<file path="src/rtl/ctech_lib_clk_div_prog.sv">
// Programmable multi-channel clock divider with glitch-free start, stop and ratio change.
// Latency: clkout rises 1 clk after en is sampled high; ratio updates apply at period boundaries.
// Backpressure: none; en is level-sensitive and a stop waits for the current period to finish.
module ctech_lib_clk_div_prog #(
    parameter int NUM_CH = 2,
    parameter int DIV_W  = 4
) (
    input  logic                      clk,
    input  logic                      rst,
    input  logic [NUM_CH-1:0]         en,
    input  logic [NUM_CH*DIV_W-1:0]   div_ratio,
    output logic [NUM_CH-1:0]         clkout,
    output logic [NUM_CH-1:0]         div_active
);

    typedef enum logic {
        IDLE = 1'b0,
        RUN  = 1'b1
    } state_e;

    localparam logic [DIV_W-1:0] R_MIN = DIV_W'(2);
    localparam logic [DIV_W-1:0] ONE   = DIV_W'(1);

    state_e           state_q [NUM_CH];
    state_e           state_d [NUM_CH];
    logic [DIV_W-1:0] cnt_q   [NUM_CH];
    logic [DIV_W-1:0] cnt_d   [NUM_CH];
    logic [DIV_W-1:0] r_act_q [NUM_CH];
    logic [DIV_W-1:0] r_act_d [NUM_CH];
    logic [NUM_CH-1:0] clkout_q;
    logic [NUM_CH-1:0] clkout_d;

    // Ratios below 2 cannot produce both a high and a low phase, so they run as 2.
    function automatic logic [DIV_W-1:0] clamp_ratio(input logic [DIV_W-1:0] r);
        return (r < R_MIN) ? R_MIN : r;
    endfunction

    // Number of high cycles per period: ceil(R/2), one bit wider to avoid overflow.
    function automatic logic [DIV_W:0] high_len(input logic [DIV_W-1:0] r);
        return ({1'b0, r} + {{DIV_W{1'b0}}, 1'b1}) >> 1;
    endfunction

    // Per-channel next state: idle/run control, period counter and registered clkout.
    always_comb begin
        for (int i = 0; i < NUM_CH; i++) begin
            state_d[i]  = state_q[i];
            cnt_d[i]    = cnt_q[i];
            r_act_d[i]  = r_act_q[i];
            clkout_d[i] = clkout_q[i];
            case (state_q[i])
                IDLE: begin
                    cnt_d[i]    = '0;
                    clkout_d[i] = 1'b0;
                    if (en[i]) begin
                        state_d[i]  = RUN;
                        r_act_d[i]  = clamp_ratio(div_ratio[i*DIV_W +: DIV_W]);
                        clkout_d[i] = 1'b1;
                    end
                end
                RUN: begin
                    if (cnt_q[i] == r_act_q[i] - ONE) begin
                        // Boundary: clkout is already low here, so stopping or reloading is glitch-free.
                        cnt_d[i] = '0;
                        if (en[i]) begin
                            r_act_d[i]  = clamp_ratio(div_ratio[i*DIV_W +: DIV_W]);
                            clkout_d[i] = 1'b1;
                        end else begin
                            state_d[i]  = IDLE;
                            clkout_d[i] = 1'b0;
                        end
                    end else begin
                        cnt_d[i]    = cnt_q[i] + ONE;
                        clkout_d[i] = ({1'b0, cnt_d[i]} < high_len(r_act_q[i]));
                    end
                end
                default: begin
                    state_d[i]  = IDLE;
                    cnt_d[i]    = '0;
                    clkout_d[i] = 1'b0;
                end
            endcase
        end
    end

    // Channel state registers; reset drops clkout immediately without waiting for clk.
    always_ff @(posedge clk or posedge rst) begin
        if (rst) begin
            for (int i = 0; i < NUM_CH; i++) begin
                state_q[i] <= IDLE;
                cnt_q[i]   <= '0;
                r_act_q[i] <= R_MIN;
            end
            clkout_q <= '0;
        end else begin
            for (int i = 0; i < NUM_CH; i++) begin
                state_q[i] <= state_d[i];
                cnt_q[i]   <= cnt_d[i];
                r_act_q[i] <= r_act_d[i];
            end
            clkout_q <= clkout_d;
        end
    end

    // Status mirrors the run state directly.
    always_comb begin
        div_active = '0;
        for (int i = 0; i < NUM_CH; i++) begin
            div_active[i] = (state_q[i] == RUN);
        end
    end

    assign clkout = clkout_q;

endmodule

</file>
<file path="config.mk">
export PLATFORM = asap7
export DESIGN_NAME = ctech_lib_clk_div_prog
export DESIGN_NICKNAME = d
export VERILOG_FILES = /design/src/rtl/ctech_lib_clk_div_prog.sv
export SDC_FILE = /design/constraint.sdc
export NUM_CORES = 1
export LEC_CHECK = 0
export BUFFER_PORTS_ARGS = -buffer_cell BUFx3_ASAP7_75t_R
export CAP_MARGIN = 10
export CELL_PAD_IN_SITES_DETAIL_PLACEMENT = 1
export CELL_PAD_IN_SITES_GLOBAL_PLACEMENT = 2
export CORE_ASPECT_RATIO = 1.4
export CORE_UTILIZATION = 42
export CORNER = BC
export CTS_BUF_LIST = BUFx16f_ASAP7_75t_R
export DETAILED_ROUTE_END_ITERATION = 8
export HOLD_SLACK_MARGIN = 6.0
export PLACE_DENSITY = 0.94
export SLEW_MARGIN = 20
export SYNTH_ARGS = -nofsm -noshare
export SYNTH_HDL_FRONTEND = slang
export SYNTH_SLANG_ARGS = --single-unit
export TNS_END_PERCENT = 30
</file>
<file path="constraint.sdc">
# times in ps, capacitances in fF
create_clock -name clk -period 280 [get_ports clk]
set_input_delay 56 -clock clk [delete_from_list [all_inputs] [get_ports clk]]
set_output_delay 56 -clock clk [all_outputs]
set_load 2 [all_outputs]
</file>
==> qor.csv, run 1 <==
metric,value,unit
status,"finished, final reports clean",
mappedNetlistArea,18.9,um^2
diodes,0,
route.detailed.drc,0,
dr.pass1.iters,2,
fmax,4500,MHz
power,0.000904,W
cts_tree,built,
hp-class,primary input to flop,
hold_viol_final,0,
final_area,23.0,um^2
seqCellArea,7.58,um^2
path_clk_slew,9,ps
drive_above_1_share,30.5,%
wl,351,um
track_usage,6.14,%
endpoint_kind,flop,
ff2ff_path_depth,6,
drv_slew,0,
hold_depth,2,
p_leak,11.9,nW
cp_max_fo,11,
grt-ovfl-total,0,
drtAntennaViolNets,0,
period_share,79.3,%
synth.distinct_cells,30,
die_width,7.67,um
max_stage_delay,60,ps
tightest_slew,82.1,ps
drt_iter0_markers,12,
required,295,ps
hold_start,div_ratio[2],
syn_area_per_cell,0.138,um^2
path_cells,XOR2x2 > NOR3x1 > OA211x2 > AO21x2 > NAND2x2 > OA21x2,
r2r_start,r_act_q[5]$_DFFE_PP1P_,
cts_buffer_depth,2,
synth_top_area_share,40.1,%
ios,16,
crit_family,compound AO/OA/AOI/OAI gates,
grt_pass1_vias,1318,
cts_inserted_buffers,3,
die-area,76.3,um^2
ys_warn_count,1,
via_per_inst,5.56,
power.density,39300,mW/mm^2
htree_levels,1,
setup-tns-final,0,ps
place_area,22.0,um^2
grt_pass1_wl,588,um
cp_slowest_cell,DFFASRHQNx1,
synthArstFlopShare,100,%
dp.cells,222,
cts_root_buf,BUFx16f,
multiInputGateArea,9.59,um^2
worstSetupPathType,flop to flop,
clock_latency,29,ps
ys_seq_area_share,40.1,%
n_fill_cell,319,
ys_ff_latch,20,
setup_viol,0,
post-dp-hpwl,295,um
ys_top_cells_by_area,"DFFASRHQNx1, NAND2x1, INVx1",
rows,29,
fin_crit,222,ps
ir_drop,0.0137,V
vias,1250,
rrSetupSlack,58,ps
post-cts-setup-buffer-count,0,
grt_max_degree,13,
rsz0062_at_grt,no,
finClkSkew,2.14,ps
instances_no_fill,225,
avgRoutedWirePerCell,1.56,um
initial_utilization,43.0,%
path_buf_inv,0,
worstPathArrival,237,ps
min_to,r_act_q[6]$_DFFE_PP0P_,
cts_hold_buf,0,
portBuffers,15,
synth_area_leader_cell,DFFASRHQNx1,
netlist_instances,137,
maxSlewHeadroom,74.3,%
clock-sinks,20,
cp-start-kind,flop,
num-nets-final,181,
coreArea,44.0,um^2
post_cts_resized,0,
fp.dieH,9.94,um
syn_to_final_growth,21.4,%
r2r-end,r_act_q[7]$_DFFE_PP0P_,
drv_cap,0,
gp_congestion,0.500,
synth_ff_type,DFFASRHQNx1,
[Yosys cell counts, types with 2 or more instances]
cell type,number
DFFASRHQNx1,20
INVx1,20
NAND2x1,13
OR3x1,10
OA21x2,8
OAI21x1,7
AOI21x1,5
NOR2x1,5
XOR2x2,5
AND2x2,4
AND3x1,4
XNOR2x2,4
AO21x1,3
AO21x2,3
BUFx2,3
BUFx6f,3
OA211x2,3
AND4x1,2
AO221x1,2
BUFx3,2
MAJx2,2
[routing by layer]
layer | wire length (um) | track usage, % | vias up
M7 | 0 | 0 | -
M6 | 0 | 0 | 0
M5 | 11 | 2.44 | 0
M4 | 14 | 1.58 | 12
M3 | 219 | 15.3 | 36
M2 | 105 | 9.91 | 709
M1 | - | - | 493
[placed cells by master, fill, tap and decap left out]
master	instances
AO33x2	1
NAND3x1	1
OAI21x1	7
AND4x1	2
INVx1	20
AOI21x1	5
AND2x2	4
BUFx3	16
AO221x1	2
AO21x1	3
XOR2x2	5
AND3x1	4
OR3x1	10
TIEHIx1	20
NAND2x1	13
OA21x2	8
OAI22x1	1
AOI22x1	1
AO32x1	1
NOR3x1	1
OA211x2	3
MAJx2	2
BUFx16f	3
NOR2x1	5
XNOR2x2	4
NAND2x2	1
OR2x2	1
DFFASRHQNx1	20
AO21x2	3
[worst max path at each step]
stage / start / endpoint / depth (start not counted)
floorplan: cnt_q[5]$_DFF_PP0_ / r_act_q[6]$_DFFE_PP0P_ / 7
global placement: r_act_q[5]$_DFFE_PP1P_ / r_act_q[7]$_DFFE_PP0P_ / 6
detailed placement: r_act_q[5]$_DFFE_PP1P_ / r_act_q[6]$_DFFE_PP0P_ / 6
CTS: r_act_q[5]$_DFFE_PP1P_ / r_act_q[6]$_DFFE_PP0P_ / 6
global route: r_act_q[5]$_DFFE_PP1P_ / r_act_q[7]$_DFFE_PP0P_ / 6
finish: r_act_q[5]$_DFFE_PP1P_ / r_act_q[7]$_DFFE_PP0P_ / 6
[logic make-up (layout without fill, tap and decap cells)]
family,count (synthesis),in the layout,share of synthesized area [%]
AOI/OAI and AO/OA,35,35,21.0
DFF,20,20,40.1
other,1,20,0.231
xor gates and xnor gates,9,9,7.63
buffers and inverters,28,39,9.01
and+or+nand+nor,42,42,20.6
adders and majority gates,2,2,1.39
[worst reg2reg max path, stage by stage, from the launching register on]
cell         delay [ps]
DFFASRHQNx1          60
XOR2x2               35
NOR3x1               12
OA211x2              25
AO21x2               33
NAND2x2              25
OA21x2               20
[power breakdown]
part           internal (W)  switching [W]  leakage [nW]
combinational      0.000257       0.000232          8.51
clock             0.0000977      0.0000394         0.978
sequential         0.000193      0.0000841          2.39
[state kept, by name (all words and copies together), names as in the netlist]
name        count
div_active      2
clkout          2
cnt_q           8
r_act_q         8
[layout make-up]
class,instances,area share (%)
sequential,20,33.0
multi-input combinational,88,41.8
clock buffer,3,4.19
timing repair buffer,16,6.09
tie,20,3.81
tap,58,7.36
inverter,20,3.81
[stage by stage]
| step | util (%) | hold slack [ps] | worst slack [ps] |
|---|---|---|---|
| after floorplan | - | 49.7 | 81.6 |
| after global placement | 50.1 | 53.8 | 61.8 |
| after detailed placement | 50.1 | 55.3 | 59.8 |
| after CTS | 52.3 | 43.1 | 59.0 |
| after global routing | 52.3 | 42.3 | 53.4 |
| final | 52.3 | 42.7 | 57.8 |
Power figures use the tool's default switching activity.
==> inputs of run 2 (changes only) <==
--- a/config.mk
+++ b/config.mk
@@ -10,12 +10,12 @@
 export CELL_PAD_IN_SITES_DETAIL_PLACEMENT = 1
 export CELL_PAD_IN_SITES_GLOBAL_PLACEMENT = 2
 export CORE_ASPECT_RATIO = 1.4
-export CORE_UTILIZATION = 42
+export CORE_UTILIZATION = 35
 export CORNER = BC
 export CTS_BUF_LIST = BUFx16f_ASAP7_75t_R
 export DETAILED_ROUTE_END_ITERATION = 8
 export HOLD_SLACK_MARGIN = 6.0
-export PLACE_DENSITY = 0.94
+export PLACE_DENSITY = 0.84
 export SLEW_MARGIN = 20
 export SYNTH_ARGS = -nofsm -noshare
 export SYNTH_HDL_FRONTEND = slang
==> constraint.sdc (replaced) <==
# times in ps, capacitances in fF
create_clock -name clk -period 200 [get_ports clk]
set_input_delay 40 -clock clk [delete_from_list [all_inputs] [get_ports clk]]
set_output_delay 40 -clock clk [all_outputs]
set_load 2 [all_outputs]
==> run 2 against run 1 <==
Effect of this change: first-iteration DRC count is 58% lower; design area up 6.5%; register-to-register slack worse by 54 ps; clock skew down 0.30 ps; largest cell class unchanged; hold slack got worse by 17 ps; clock-buffer cell count unchanged; cell count rose by 8.9%; maximum frequency increased by 13%; largest power group unchanged; utilization down 4.7 points.
==> qor.csv, run 2 (synthesis results as in run 1) <==
metric,value,unit,change
period_share,98.0,%,+19 points
rsz0062_at_grt,yes,,
rows,31,,+6.9%
num-nets-final,196,,+8.3%
coreArea,51.5,um^2,+17%
syn_to_final_growth,29.4,%,
tightest_slew,97.7,ps,+15.6 ps
cp_slowest_cell,DFFASRHQNx1,,
die_width,8.21,um,+7.1%
die-area,87.9,um^2,+15%
maxSlewHeadroom,69.5,%,-4.9 points
path_cells,XOR2x2 > OR3x1 > OA211x2 > AO21x2 > BUFx3 > AOI21x1,,
dr.pass1.iters,2,,unchanged
gp_congestion,0.495,,-1.0%
fmax,5100,MHz,+13%
reg_top3,"cnt_q x8, r_act_q x8",,
grt-ovfl-total,0,,unchanged
setup-tns-final,0,ps,unchanged
status,"finished, final reports clean",,
initial_utilization,36.7,%,-6.3 points
crit_family,compound AO/OA/AOI/OAI gates,,
hp-class,primary input to flop,,
portBuffers,15,,unchanged
cp-start-kind,flop,,
via_per_inst,5.24,,-5.7%
wl,359,um,+2.3%
n_fill_cell,341,,+6.9%
setup_viol,0,,unchanged
required,214,ps,-81 ps
ios,16,,unchanged
ff2ff_path_depth,6,,unchanged
max_stage_delay,45,ps,-16 ps
drv_cap,0,,unchanged
cts_root_buf,BUFx16f,,
endpoint_kind,flop,,
grt_max_degree,16,,+3
drive_above_1_share,36.6,%,+6.1 points
fp.dieH,10.7,um,+7.6%
post-dp-hpwl,311,um,+5.4%
mostFrequentLayoutCell,BUFx3,,
cts_tree,built,,
cp_max_fo,6,,-5
p_leak,13.0,nW,+9.8%
worstSetupPathType,flop to flop,,
drtAntennaViolNets,0,,unchanged
power,0.00136,W,+50%
vias,1283,,+2.6%
fin_crit,196,ps,-26.2 ps
avgRoutedWirePerCell,1.47,um,-6.1%
drv_slew,0,,unchanged
path_clk_slew,9,ps,about the same
path_depth,6,,unchanged
final_cell_mix,"BUFx3, INVx1, DFFASRHQNx1, TIEHIx1, NAND2x1",,
drt_iter0_markers,5,,-7
path_buf_inv,1,,+1
diodes,0,,unchanged
worstPathArrival,210,ps,-27 ps
hold_viol_final,0,,unchanged
htree_levels,1,,unchanged
grt_pass1_vias,1359,,+3.1%
route.detailed.drc,0,,unchanged
ir_drop,0.00866,V,-37%
cts_inserted_buffers,3,,unchanged
track_usage,5.50,%,-0.64 points
hold_depth,2,,unchanged
grt_pass1_wl,601,um,+2.2%
power.density,55400,mW/mm^2,+41%
finClkSkew,1.84,ps,-0.298 ps
cts_buffer_depth,2,,unchanged
clock_latency,29,ps,about the same
clock-sinks,20,,unchanged
==> run 2: changes by cell type in the layout (fill, tap and decap cells not counted) <==
cell / before / now
BUFx3: 16 / 31
INVx3: 0 / 1
==> run 2: path summary, 6_finish.rpt <==
kind                                             start                      to  slack [ps]
worst min-delay path                      div_ratio[7]  r_act_q[3]$_DFFE_PP0P_          26
worst max-delay path                cnt_q[7]$_DFF_PP0_      cnt_q[5]$_DFF_PP0_           4
min in group asynchronous                          rst      cnt_q[3]$_DFF_PP0_          32
worst min register to register  r_act_q[5]$_DFFE_PP1P_  r_act_q[5]$_DFFE_PP1P_          49
max in group asynchronous                          rst      cnt_q[7]$_DFF_PP0_         114
worst max register to register      cnt_q[7]$_DFF_PP0_      cnt_q[5]$_DFF_PP0_           4
==> run 2: repair_timing <==
| action | 4_1_cts | 5_1_grt |
|---|---|---|
| gates resized for setup | 0 | 0 |
| setup buffers | 0 | 2 |
| endpoints found under the setup margin | 0 | 5 |
| hold buffers | 0 | 0 |
==> run 2: layout make-up <==
type | count | area (um^2) | area share (%)
multi-input cells | 88 | 9.59 | 39.2
flip-flops and latches | 20 | 7.58 | 31.0
repair buffers | 31 | 2.71 | 11.1
well taps | 62 | 1.81 | 7.39
clock buffers | 3 | 0.962 | 3.93
inverters | 20 | 0.875 | 3.57
tie cells | 20 | 0.875 | 3.57
clock inverters | 1 | 0.0729 | 0.298
==> run 2: routing by layer <==
metal  vias to the layer above  share of wire, %  global-route usage, %  wire length (um)
M6                           0                 0                      0                 0
M7                           -                 0                      0                 0
M1                         524                 -                      -                 -
M5                           0               3.1                   1.73                11
M2                         713                29                   7.90               103
M3                          34                64                   14.8               229
M4                          12               4.2                   1.75                15
==> run 2: power breakdown <==
part	leakage [nW]	internal [W]	switching [W]
Sequential	2.39	0.000270	0.0000660
Clock	1.03	0.000139	0.0000609
Combinational	9.63	0.000428	0.000393
Total	13.0	0.000837	0.000520
==> run 2: worst register-to-register path: cells and delay by family, from the launching register on <==
kind	cells	stage delay, ps
DFF	1	45
AOI/OAI and AO/OA	3	65
and+or+nand+nor	1	21
buffers and inverters	1	23
xor gates and xnor gates	1	29
==> run 2: per-stage QoR <==
stage          setup slack (ps)  cell area (um^2)  std cells  hold WS [ps]  utilization [%]
2_1_floorplan              1.64              19.8        156          39.9                -
3_3_place_gp               5.69              23.3        239          46.4             45.2
3_5_place_dp               3.57              23.3        239          48.9             45.2
4_1_cts                    2.05              24.3        243          26.6             47.2
5_1_grt                  -0.999              24.5        245          25.1             47.5
6_report                   4.03              24.5        245          26.0             47.5
==> inputs of run 3 (changes only) <==
--- a/config.mk
+++ b/config.mk
@@ -10,12 +10,13 @@
 export CELL_PAD_IN_SITES_DETAIL_PLACEMENT = 1
 export CELL_PAD_IN_SITES_GLOBAL_PLACEMENT = 2
 export CORE_ASPECT_RATIO = 1.4
-export CORE_UTILIZATION = 35
+export CORE_UTILIZATION = 36
 export CORNER = BC
-export CTS_BUF_LIST = BUFx16f_ASAP7_75t_R
+export CTS_BUF_LIST = BUFx8_ASAP7_75t_R
 export DETAILED_ROUTE_END_ITERATION = 8
 export HOLD_SLACK_MARGIN = 6.0
-export PLACE_DENSITY = 0.84
+export PLACE_DENSITY = 0.86
+export SETUP_SLACK_MARGIN = 40.0
 export SLEW_MARGIN = 20
 export SYNTH_ARGS = -nofsm -noshare
 export SYNTH_HDL_FRONTEND = slang
==> run 3 against run 2 <==
Effect of this change: clock-buffer cell count rose by 1; sequential power hardly changed; non-clock buffer count rose by 7; register-to-register slack gained 3 ps; clock skew increased by 0.55 ps; clock power decreased by 30%; design area grew 1.3%; combinational power grew 6.2%; largest cell class unchanged.
==> qor.csv, run 3 (synthesis results as in run 1) <==
metric,value,unit,change
tightest_slew,91.9,ps,-5.81 ps
r2r-end,r_act_q[4]$_DFFE_PP0P_,,
required,222,ps,+8 ps
reg_top3,"cnt_q x8, r_act_q x8",,
portBuffers,15,,unchanged
status,"finished, final reports clean",,
vias,1346,,+4.9%
ff2ff_path_depth,6,,unchanged
clock-sinks,20,,unchanged
cp-start-kind,flop,,
route.detailed.drc,0,,unchanged
syn_to_final_growth,31.0,%,
fmax,5190,MHz,+1.7%
coreArea,50.6,um^2,-1.8%
drv_cap,0,,unchanged
dr.pass1.iters,3,,+1
holdWs,20.5,ps,-5.51 ps
endpoint_kind,flop,,
initial_utilization,37.4,%,+0.66 points
cts_hold_buf,0,,unchanged
intPower,0.000826,W,-1.3%
hold_start,div_ratio[7],,
diodes,0,,unchanged
rrSetupSlack,7,ps,+3 ps
die-area,86.0,um^2,-2.2%
clock_latency,35,ps,+6 ps
min_to,r_act_q[3]$_DFFE_PP0P_,,
htree_levels,1,,unchanged
cts_tree,built,,
drt_iter0_markers,18,,+13
setup-tns-final,0,ps,unchanged
p_leak,13.3,nW,+2.1%
grt_max_degree,15,,-1
avgRoutedWirePerCell,1.46,um,about the same
wl,369,um,+2.8%
period_share,96.3,%,-1.7 points
power.density,54300,mW/mm^2,-2.1%
seq_power_share,24.8,%,about the same
worstPathArrival,214,ps,+4 ps
ios,16,,unchanged
sw_frac_of_total,38.6,%,+0.28 points
cts_inserted_buffers,3,,unchanged
final_cell_mix,"BUFx3, INVx1, DFFASRHQNx1, TIEHIx1, NAND2x1",,
rows,31,,unchanged
clockPowerShare,10.4,%,-4.4 points
gp_congestion,0.503,,+1.6%
cts_root_buf,BUFx8,,
worstSetupPathType,flop to flop,,
hp-class,primary input to flop,,
cp_max_fo,6,,unchanged
maxSlewHeadroom,71.3,%,+1.8 points
finClkSkew,2.39,ps,+0.549 ps
hold_depth,2,,unchanged
num-nets-final,203,,+3.6%
drive_above_1_share,38.9,%,+2.3 points
fin_crit,193,ps,-3.33 ps
grt-ovfl-total,0,,unchanged
path_clk_slew,13,ps,+4 ps
drtAntennaViolNets,0,,unchanged
mostFrequentLayoutCell,BUFx3,,
grt_pass1_wl,621,um,+3.3%
p_sw,0.000520,W,-0.13%
post-dp-hpwl,309,um,-0.80%
cts_buffer_depth,2,,unchanged
via_per_inst,5.34,,+2.0%
r2r_start,r_act_q[5]$_DFFE_PP1P_,,
fp.dieH,10.6,um,-1.1%
die_width,8.13,um,-1.1%
track_usage,5.77,%,+0.27 points
ir_drop,0.00726,V,-16%
grt_pass1_vias,1390,,+2.3%
rsz0062_at_grt,yes,,
setup_viol,0,,unchanged
hold_viol_final,0,,unchanged
drv_slew,0,,unchanged
p_comb_share,64.8,%,+4.3 points
==> run 3: how the worst max path moves through the flow <==
| stage | start | cells after the start | to | slack [ps] |
|---|---|---|---|---|
| 2_1_floorplan | r_act_q[5]$_DFFE_PP1P_ | 8 | r_act_q[6]$_DFFE_PP0P_ | 3 |
| 3_3_place_gp | r_act_q[5]$_DFFE_PP1P_ | 6 | r_act_q[4]$_DFFE_PP0P_ | 4 |
| 6_report | r_act_q[5]$_DFFE_PP1P_ | 6 | r_act_q[4]$_DFFE_PP0P_ | 7 |
| 5_1_grt | cnt_q[7]$_DFF_PP0_ | 6 | r_act_q[7]$_DFFE_PP0P_ | 4 |
| 4_1_cts | r_act_q[5]$_DFFE_PP1P_ | 6 | r_act_q[4]$_DFFE_PP0P_ | 7 |
| 3_5_place_dp | r_act_q[5]$_DFFE_PP1P_ | 6 | r_act_q[4]$_DFFE_PP0P_ | 3 |
==> run 3: worst max-delay path, cell delays in order, from the launching register on <==
cell and delay, ps:
DFFASRHQNx1 52, XOR2x2 31, AND3x1 18, OA211x2 19, AO21x2 23, AND4x1 24, AO21x2 12
==> run 3: final cells by class <==
cell class | count | area (um^2)
Sequential cell | 20 | 7.58
Fill cell | 352 | 25.8
Timing Repair Buffer | 38 | 3.35
Inverter | 20 | 0.875
Clock buffer | 4 | 0.700
Tap cell | 62 | 1.81
Tie cell | 20 | 0.875
Multi-Input combinational cell | 88 | 9.59
==> run 3: repair_timing <==
action	CTS	global route
gates resized for setup	1	0
pin swaps	14	6
setup buffers	5	4
hold endpoints to repair	0	0
endpoints found under the setup margin	20	20
==> run 3: per-stage QoR <==
step / cells / area [um^2] / total power (W) / setup slack, ps / util, %
finish: 252 / 24.8 / 0.00135 / 7.36 / 49.0
CTS: 248 / 24.4 / 0.00133 / 7.10 / 48.3
floorplan: 156 / 19.8 / 0.00103 / 2.89 / -
global route: 252 / 24.8 / 0.00140 / 3.76 / 49.0
detailed placement: 239 / 23.3 / 0.00115 / 2.68 / 46.0
global placement: 239 / 23.3 / 0.00114 / 4.21 / 46.0
==> run 3: metal layers <==
layer | GRT usage [%] | wire length [um] | vias up
M7 | 0 | 0 | -
M6 | 0 | 0 | 0
M5 | 2.17 | 12 | 0
M4 | 1.68 | 18 | 12
M3 | 14.8 | 232 | 45
M2 | 8.86 | 105 | 751
M1 | - | - | 538
==> run 3: power by group through the flow <==
stage                     logic (W)  registers [W]  clock network (W)
after floorplan            0.000703       0.000330                  0
after global placement     0.000800       0.000338                  0
after detailed placement   0.000812       0.000341                  0
after CTS                  0.000848       0.000335           0.000143
after global routing       0.000912       0.000339           0.000147
final                      0.000872       0.000334           0.000140
